$ cat src/rtl/load_store_unit_pkg.sv
// Shared LSU definitions: funct3 codes, FSM state encoding, request decode helpers.
package load_store_unit_pkg;

  localparam logic [2:0] F3_B  = 3'd0;
  localparam logic [2:0] F3_H  = 3'd1;
  localparam logic [2:0] F3_W  = 3'd2;
  localparam logic [2:0] F3_BU = 3'd4;
  localparam logic [2:0] F3_HU = 3'd5;

  typedef enum logic [2:0] {
    S_IDLE,
    S_RD,
    S_RMW_RD,
    S_WR,
    S_RESP,
    S_ERR
  } lsu_state_t;

  function automatic logic [2:0] access_size(input logic [2:0] f3);
    case (f3[1:0])
      2'd0:    return 3'd1;
      2'd1:    return 3'd2;
      default: return 3'd4;
    endcase
  endfunction

  // Alignment, legal-opcode and range check for an incoming request.
  function automatic logic req_error(input logic        we,
                                     input logic [2:0]  f3,
                                     input logic [31:0] addr,
                                     input logic [31:0] limit);
    logic err;
    case (f3)
      F3_B:    err = 1'b0;
      F3_H:    err = addr[0];
      F3_W:    err = |addr[1:0];
      F3_BU:   err = we;
      F3_HU:   err = we | addr[0];
      default: err = 1'b1;
    endcase
    if (addr > limit - {29'd0, access_size(f3)}) err = 1'b1;
    return err;
  endfunction

endpackage

$ cat src/rtl/lsu_lane_align.sv
// Lane logic for a word-only memory: load extract/extend and SB/SH merge.
// Latency: combinational.
// Backpressure: none.
module lsu_lane_align
  import load_store_unit_pkg::*;
(
  input  logic [31:0] old_word,
  input  logic [15:0] wdata,
  input  logic [2:0]  funct3,
  input  logic [1:0]  lane,
  output logic [31:0] load_data,
  output logic [31:0] merged
);

  logic [4:0]  sh;
  logic [7:0]  byte_v;
  logic [15:0] half_v;

  assign sh     = {lane, 3'b000};
  assign byte_v = 8'(old_word >> sh);
  assign half_v = lane[1] ? old_word[31:16] : old_word[15:0];

  always_comb begin
    load_data = '0;
    case (funct3)
      F3_B:    load_data = {{24{byte_v[7]}}, byte_v};
      F3_H:    load_data = {{16{half_v[15]}}, half_v};
      F3_W:    load_data = old_word;
      F3_BU:   load_data = {24'd0, byte_v};
      F3_HU:   load_data = {16'd0, half_v};
      default: load_data = '0;
    endcase
  end

  always_comb begin
    merged = old_word;
    case (funct3)
      F3_B:    merged = (old_word & ~(32'h0000_00FF << sh)) | ({24'd0, wdata[7:0]} << sh);
      F3_H:    merged = lane[1] ? {wdata, old_word[15:0]} : {old_word[31:16], wdata};
      default: merged = old_word;
    endcase
  end

endmodule

$ cat src/rtl/load_store_unit.sv
// Load/store initiator for a word-only data memory; SB/SH done as read-modify-write.
// Latency accept->rsp_valid: load 2, SW 2, SB/SH 3, error 1.
// Backpressure: req_ready only in IDLE; one request in flight.
module load_store_unit
  import load_store_unit_pkg::*;
#(
  parameter int unsigned ADDR_LIMIT = 84
) (
  input  logic        CLK,
  input  logic        RST_n,
  input  logic        req_valid,
  output logic        req_ready,
  input  logic        req_we,
  input  logic [2:0]  req_funct3,
  input  logic [31:0] req_addr,
  input  logic [31:0] req_wdata,
  output logic        rsp_valid,
  output logic [31:0] rsp_rdata,
  output logic        rsp_err,
  output logic        mem_en,
  output logic        mem_rw,
  output logic [31:0] mem_addr,
  output logic [31:0] mem_din,
  input  logic [31:0] mem_dout
);

  localparam logic [31:0] LIMIT = 32'(ADDR_LIMIT);

  lsu_state_t  state, state_nxt;
  logic [2:0]  r_f3;
  logic [31:0] r_addr;
  logic [31:0] r_wdata;
  logic [31:0] wr_word;
  logic [31:0] load_data;
  logic [31:0] merged;
  logic        accept;
  logic        req_err;

  // Reset gates ready so nothing is accepted while the block is held in reset.
  assign req_ready = RST_n && (state == S_IDLE);
  assign accept    = req_valid && req_ready;
  assign req_err   = req_error(req_we, req_funct3, req_addr, LIMIT);
  assign rsp_valid = (state == S_RESP) || (state == S_ERR);
  assign rsp_err   = (state == S_ERR);

  lsu_lane_align u_lane (
    .old_word  (mem_dout),
    .wdata     (r_wdata[15:0]),
    .funct3    (r_f3),
    .lane      (r_addr[1:0]),
    .load_data (load_data),
    .merged    (merged)
  );

  always_ff @(posedge CLK or negedge RST_n) begin
    if (!RST_n) begin
      state     <= S_IDLE;
      r_f3      <= '0;
      r_addr    <= '0;
      r_wdata   <= '0;
      wr_word   <= '0;
      rsp_rdata <= '0;
    end else begin
      state <= state_nxt;
      case (state)
        S_IDLE: if (accept) begin
          r_f3    <= req_funct3;
          r_addr  <= req_addr;
          r_wdata <= req_wdata;
          if (req_err) rsp_rdata <= '0;
        end
        S_RD:     rsp_rdata <= load_data;
        S_RMW_RD: wr_word   <= merged;
        S_WR:     rsp_rdata <= '0;
        default: ;
      endcase
    end
  end

  // Memory strobes come from the state register only, never from req_* inputs.
  always_comb begin
    state_nxt = state;
    mem_en    = 1'b0;
    mem_rw    = 1'b0;
    mem_addr  = '0;
    mem_din   = '0;
    case (state)
      S_IDLE: begin
        if (accept) begin
          if (req_err)                  state_nxt = S_ERR;
          else if (!req_we)             state_nxt = S_RD;
          else if (req_funct3 == F3_W)  state_nxt = S_WR;
          else                          state_nxt = S_RMW_RD;
        end
      end
      S_RD: begin
        mem_en    = 1'b1;
        mem_addr  = {r_addr[31:2], 2'b00};
        state_nxt = S_RESP;
      end
      S_RMW_RD: begin
        mem_en    = 1'b1;
        mem_addr  = {r_addr[31:2], 2'b00};
        state_nxt = S_WR;
      end
      S_WR: begin
        mem_en    = 1'b1;
        mem_rw    = 1'b1;
        mem_addr  = {r_addr[31:2], 2'b00};
        mem_din   = (r_f3 == F3_W) ? r_wdata : wr_word;
        state_nxt = S_RESP;
      end
      S_RESP:  state_nxt = S_IDLE;
      S_ERR:   state_nxt = S_IDLE;
      default: state_nxt = S_IDLE;
    endcase
  end

endmodule

$ cat config.mk
export PLATFORM = ihp-sg13g2
export DESIGN_NAME = load_store_unit
export DESIGN_NICKNAME = d
export VERILOG_FILES = /design/src/rtl/load_store_unit_pkg.sv /design/src/rtl/lsu_lane_align.sv /design/src/rtl/load_store_unit.sv
export SDC_FILE = /design/constraint.sdc
export NUM_CORES = 1
export LEC_CHECK = 0
export BUFFER_PORTS_ARGS = -buffer_cell sg13g2_buf_2
export CORE_MARGIN = 24
export CORE_UTILIZATION = 54
export DETAILED_ROUTE_END_ITERATION = 10
export GPL_TIMING_DRIVEN = 1
export MAX_ROUTING_LAYER = Metal4
export PLACE_DENSITY = 0.8
export SYNTH_ARGS = -nofsm -noshare
export SYNTH_HDL_FRONTEND = slang
export SYNTH_SLANG_ARGS = --single-unit
$ cat constraint.sdc
create_clock -name CLK -period 1.4 [get_ports CLK]
set_input_delay 0.07 -clock CLK [delete_from_list [all_inputs] [get_ports CLK]]
set_output_delay 0.07 -clock CLK [all_outputs]
set_load 0.02 [all_outputs]
==> qor.txt <==
SYNTH
-----------------------------------------------------------------------------------------------
Post-synthesis cell type count                                                               32
Avg Cell Area, Syn                                                                    19.5 um^2
Instance count of the mapped netlist                                                        653
Synthesized flop and latch total                                                            134
Top area cells in the synthesized netlist                                          sg13g2_dfrbpq_1 51%, sg13g2_mux2_1 17%, sg13g2_nand2_1 4.9%, sg13g2_a21oi_1 4.8%, sg13g2_a21o_1 3.3%
Share of synthesized area occupied by flip-flops and latches                              51.4%
Cell type with the highest aggregate area in the netlist                           sg13g2_dfrbpq_1
Synth top area share                                                                      51.4%
Number of warning messages in the yosys log                                                   1
Post-Synthesis Cell Area                                                             12800 um^2

WORST SETUP PATH
-----------------------------------------------------------------------------------------------
Critical Setup Path Class                                                          flop to primary output
Launching point of the worst reg2reg path                                          state[1]$_DFFE_PN0P_
Data arrival time of the critical path                                                  1.28 ns
CP Capture Type                                                                    primary output
Worst R2R Setup Slack                                                                   0.09 ns
Maximum fanout encountered on the critical timing path                                        7
Req. time, crit path                                                                    1.33 ns
Worst reg2reg path endpoint                                                        r_addr[15]$_DFFE_PN0P_
Kind of start point of the critical path                                                   flop
Cell depth of the worst flop-to-flop path                                                     6

FINISH
-----------------------------------------------------------------------------------------------
Layout overhead on the synthesized area                                                   40.2%
Footprint of the flip-flops and latches                                               6570 um^2
Number of nets in the layout                                                               1142
Share of the core filled with cells in the final layout                                   77.1%
Number of antenna diodes                                                                      0
Multi-input gate area                                                                 5410 um^2
Share of cells above drive strength 1                                                     30.1%
Count of fill cells added during filler insertion                                           844

RUN
-----------------------------------------------------------------------------------------------
Max-capacitance violation count                                                               0

POWER AND IR DROP
-----------------------------------------------------------------------------------------------
Net Sw Power                                                                            2.85 mW
Clock group share of total power                                                          35.9%
Worst ir drop on vdd                                                                    19.2 mV
Comb pwr share                                                                            16.8%
Leak Pwr                                                                                 530 nW
Power density relative to cell area                                                 745 nW/um^2
Sequential cell fraction of total power                                                   47.3%
Switching part of the total                                                               21.4%
Pint                                                                                    10.5 mW

CLOCKING
-----------------------------------------------------------------------------------------------
TritonCTS clock tree                                                                       done
Num CTS Buffers                                                                              49
Root Buffer Master                                                                 sg13g2_buf_8
Sinks on the clock net                                                                      134
Clock input transition at the sequential cells of the worst setup and hold paths        0.02 ns
H-tree level count                                                                            5
Maximum clock path buffer count                                                               3
Clock network latency to the later pin of the worst-skew pair                           0.37 ns

FLOORPLAN
-----------------------------------------------------------------------------------------------
Taps Inserted                                                                                 0
Core outline area                                                                    23200 um^2
Effective utilization at floorplan                                                        55.0%
Number of ports placed on the die boundary                                                  204
Die area                                                                             40700 um^2
Standard-cell rows                                                                           40
Die height                                                                               202 um
Die Span X                                                                               202 um

GRT
-----------------------------------------------------------------------------------------------
First-pass GRT wire length                                                             53200 um
All-layer global routing usage                                                            15.9%
Antenna violations before repair                                                              0
Pin count of the biggest net entering global routing                                         17
GR Overflow Total                                                                             0
Number of global-route vias before repair                                                  6934

TIMING
-----------------------------------------------------------------------------------------------
Final number of hold-violating endpoints                                                      0
Tightest hold margin                                                                  0.0232 ns
Clock tree skew after final layout                                                   0.00813 ns
Slew of the pin with the lowest slew margin                                            0.315 ns
Shortest period the worst path allows                                                   1.35 ns
Max-slew violation count                                                                      0
Fraction of the cycle the final worst path needs                                          96.6%
Max-fanout violation count                                                                    1
Final Setup Violations                                                                        0
Maximum clock frequency                                                                 739 MHz
Worst relative slew slack                                                                 87.4%
RSZ-0062 raised after global routing                                                       true

DETAILED ROUTING
-----------------------------------------------------------------------------------------------
Metal3 Wirelength                                                                      15300 um
Wire length per cell                                                                    34.8 um
Uppermost layer routed                                                                   Metal4
Sum of routed wire segments on Metal2                                                  18300 um
Via count of the routed design                                                             6763
1st-pass router iterations                                                                    5
Routed Wire Length                                                                     36300 um
DRC marker count from the first detailed-route iteration                                    483
Number of remaining DRC errors                                                                0
Mean number of vias per cell                                                               6.48
Final ANT Viol Nets                                                                           0
Routed wire length on Metal4                                                            2630 um

PLACEMENT
-----------------------------------------------------------------------------------------------
Post-detail-place hpwl                                                                 26600 um
Final estimated routing congestion in global placement                                    0.764
Number of buffers inserted by port buffering                                                201

HOLD PATH
-----------------------------------------------------------------------------------------------
Launch point of the worst hold path                                                mem_dout[22]
Worst min-delay path class                                                         input port to flop
Cell depth of the worst min-delay path                                                        4
Hold endpoint                                                                      rsp_rdata[22]$_DFFE_PN0P_

STATUS
-----------------------------------------------------------------------------------------------
Failing checks                                                                     fanout limit
Status                                                                             finished, violations left

==> kinds of logic after synthesis <==
kind of cell           Yosys count  synth area share [%]
AOI/OAI and AO/OA              172                  13.6
and+or+nand+nor                162                  10.6
DFF                            134                  51.4
muxes                          123                  17.6
buffers and inverters           61                  6.72
other                            1                0.0569
==> cells in the mapped netlist <==
cell	number
sg13g2_a21o_1	33
sg13g2_a21o_2	1
sg13g2_a21oi_1	67
sg13g2_a22oi_1	25
sg13g2_and2_1	40
sg13g2_and3_1	1
sg13g2_and4_1	2
sg13g2_buf_1	19
sg13g2_buf_16	4
sg13g2_buf_2	11
sg13g2_buf_4	13
sg13g2_buf_8	8
sg13g2_dfrbpq_1	134
sg13g2_inv_1	5
sg13g2_inv_16	1
sg13g2_mux2_1	122
sg13g2_mux4_1	1
sg13g2_nand2_1	87
sg13g2_nand2b_1	1
sg13g2_nand3_1	3
sg13g2_nand4_1	1
sg13g2_nor2_1	9
sg13g2_nor2_2	1
sg13g2_nor2b_1	4
sg13g2_nor2b_2	1
sg13g2_nor3_1	4
sg13g2_nor3_2	2
sg13g2_nor4_1	4
sg13g2_nor4_2	1
sg13g2_o21ai_1	46
sg13g2_or2_1	1
sg13g2_tielo	1
==> layout by cell type (no fill, tap or decap), drive strengths merged <==
cell type,Yosys,routed
nand4,1,1
nand2,87,87
mux4,1,1
a22oi,25,25
and2,40,40
nor2b,5,5
dfrbpq,134,134
nor3,6,6
dlygate4sd3,0,81
a21oi,67,67
inv,6,12
and3,1,1
or2,1,1
o21ai,46,46
mux2,122,122
nand3,3,3
tielo,1,2
buf,55,357
nor2,10,10
nand2b,1,1
a21o,34,34
and4,2,2
nor4,5,5
==> area by class of cell <==
class                   instances  share of cell area (%)
multi-input cells             457                    30.2
clock buffers                  49                    8.40
repair buffers                389                    24.0
inverters                       6                   0.345
tie cells                       2                  0.0811
clock inverters                 6                   0.182
flip-flops and latches        134                    36.7
==> critical path, stage by stage, from the launching register on <==
cell and delay [ns]:
sg13g2_dfrbpq_2 0.21, sg13g2_nor2b_2 0.13, sg13g2_nand2_2 0.13, sg13g2_buf_4 0.13, sg13g2_buf_2 0.11, sg13g2_a21oi_1 0.09
sg13g2_buf_2 0.13
==> sequential cells by signal, indices dropped and copies added (netlist names) <==
name,count
wr_word,32
r_f3,3
rsp_rdata,32
state,3
r_addr,32
r_wdata,32
==> metal layers <==
layer | up-vias | global-route usage, %
Metal1 | 3187 | -
Metal2 | 3219 | 28.3
Metal3 | 357 | 17.5
Metal4 | 0 | 1.33
Metal5 | - | -
==> how the worst max path moves through the flow <==
stage	slack [ns]	start	endpoint
finish	0.05	state[0]$_DFFE_PN0P_	mem_din[21]
global placement	0.15	RST_n	rsp_rdata[10]$_DFFE_PN0P_
detailed placement	0.07	req_addr[15]	rsp_rdata[22]$_DFFE_PN0P_
floorplan	0.29	r_addr[1]$_DFFE_PN0P_	wr_word[16]$_DFFE_PN0P_
global route	-0.04	r_f3[2]$_DFFE_PN0P_	mem_din[20]
CTS	0.004	state[0]$_DFFE_PN0P_	mem_din[28]
==> what timing repair did <==
action,in CTS,in global routing
setup endpoints to repair,59,58
endpoints found under the hold margin,86,1
resized for setup,30,23
hold buffers,80,1
pin swaps,2,5
setup buffers,5,8
==> per-stage QoR <==
step | cell area, um^2 | setup WS (ns) | total power [mW] | setup TNS, ns | std cells
4_1_cts | 17700 | 0.00429 | 13.2 | 0 | 1034
6_report | 17900 | 0.0476 | 13.3 | 0 | 1043
3_3_place_gp | 14600 | 0.147 | 8.19 | 0 | 893
3_5_place_dp | 14700 | 0.0682 | 8.27 | 0 | 894
2_1_floorplan | 12800 | 0.288 | 7.61 | 0 | 654
5_1_grt | 17900 | -0.0399 | 13.7 | -0.129 | 1043
==> power by group through the flow <==
stage / clock (mW) / combinational, mW / sequential, mW
6_report: 4.79 / 2.23 / 6.30
3_3_place_gp: 0 / 1.88 / 6.30
4_1_cts: 4.80 / 2.14 / 6.29
3_5_place_dp: 0 / 1.95 / 6.32
2_1_floorplan: 0 / 1.32 / 6.30
5_1_grt: 5.00 / 2.38 / 6.35
Note: power is estimated with default switching activity, not from simulation.
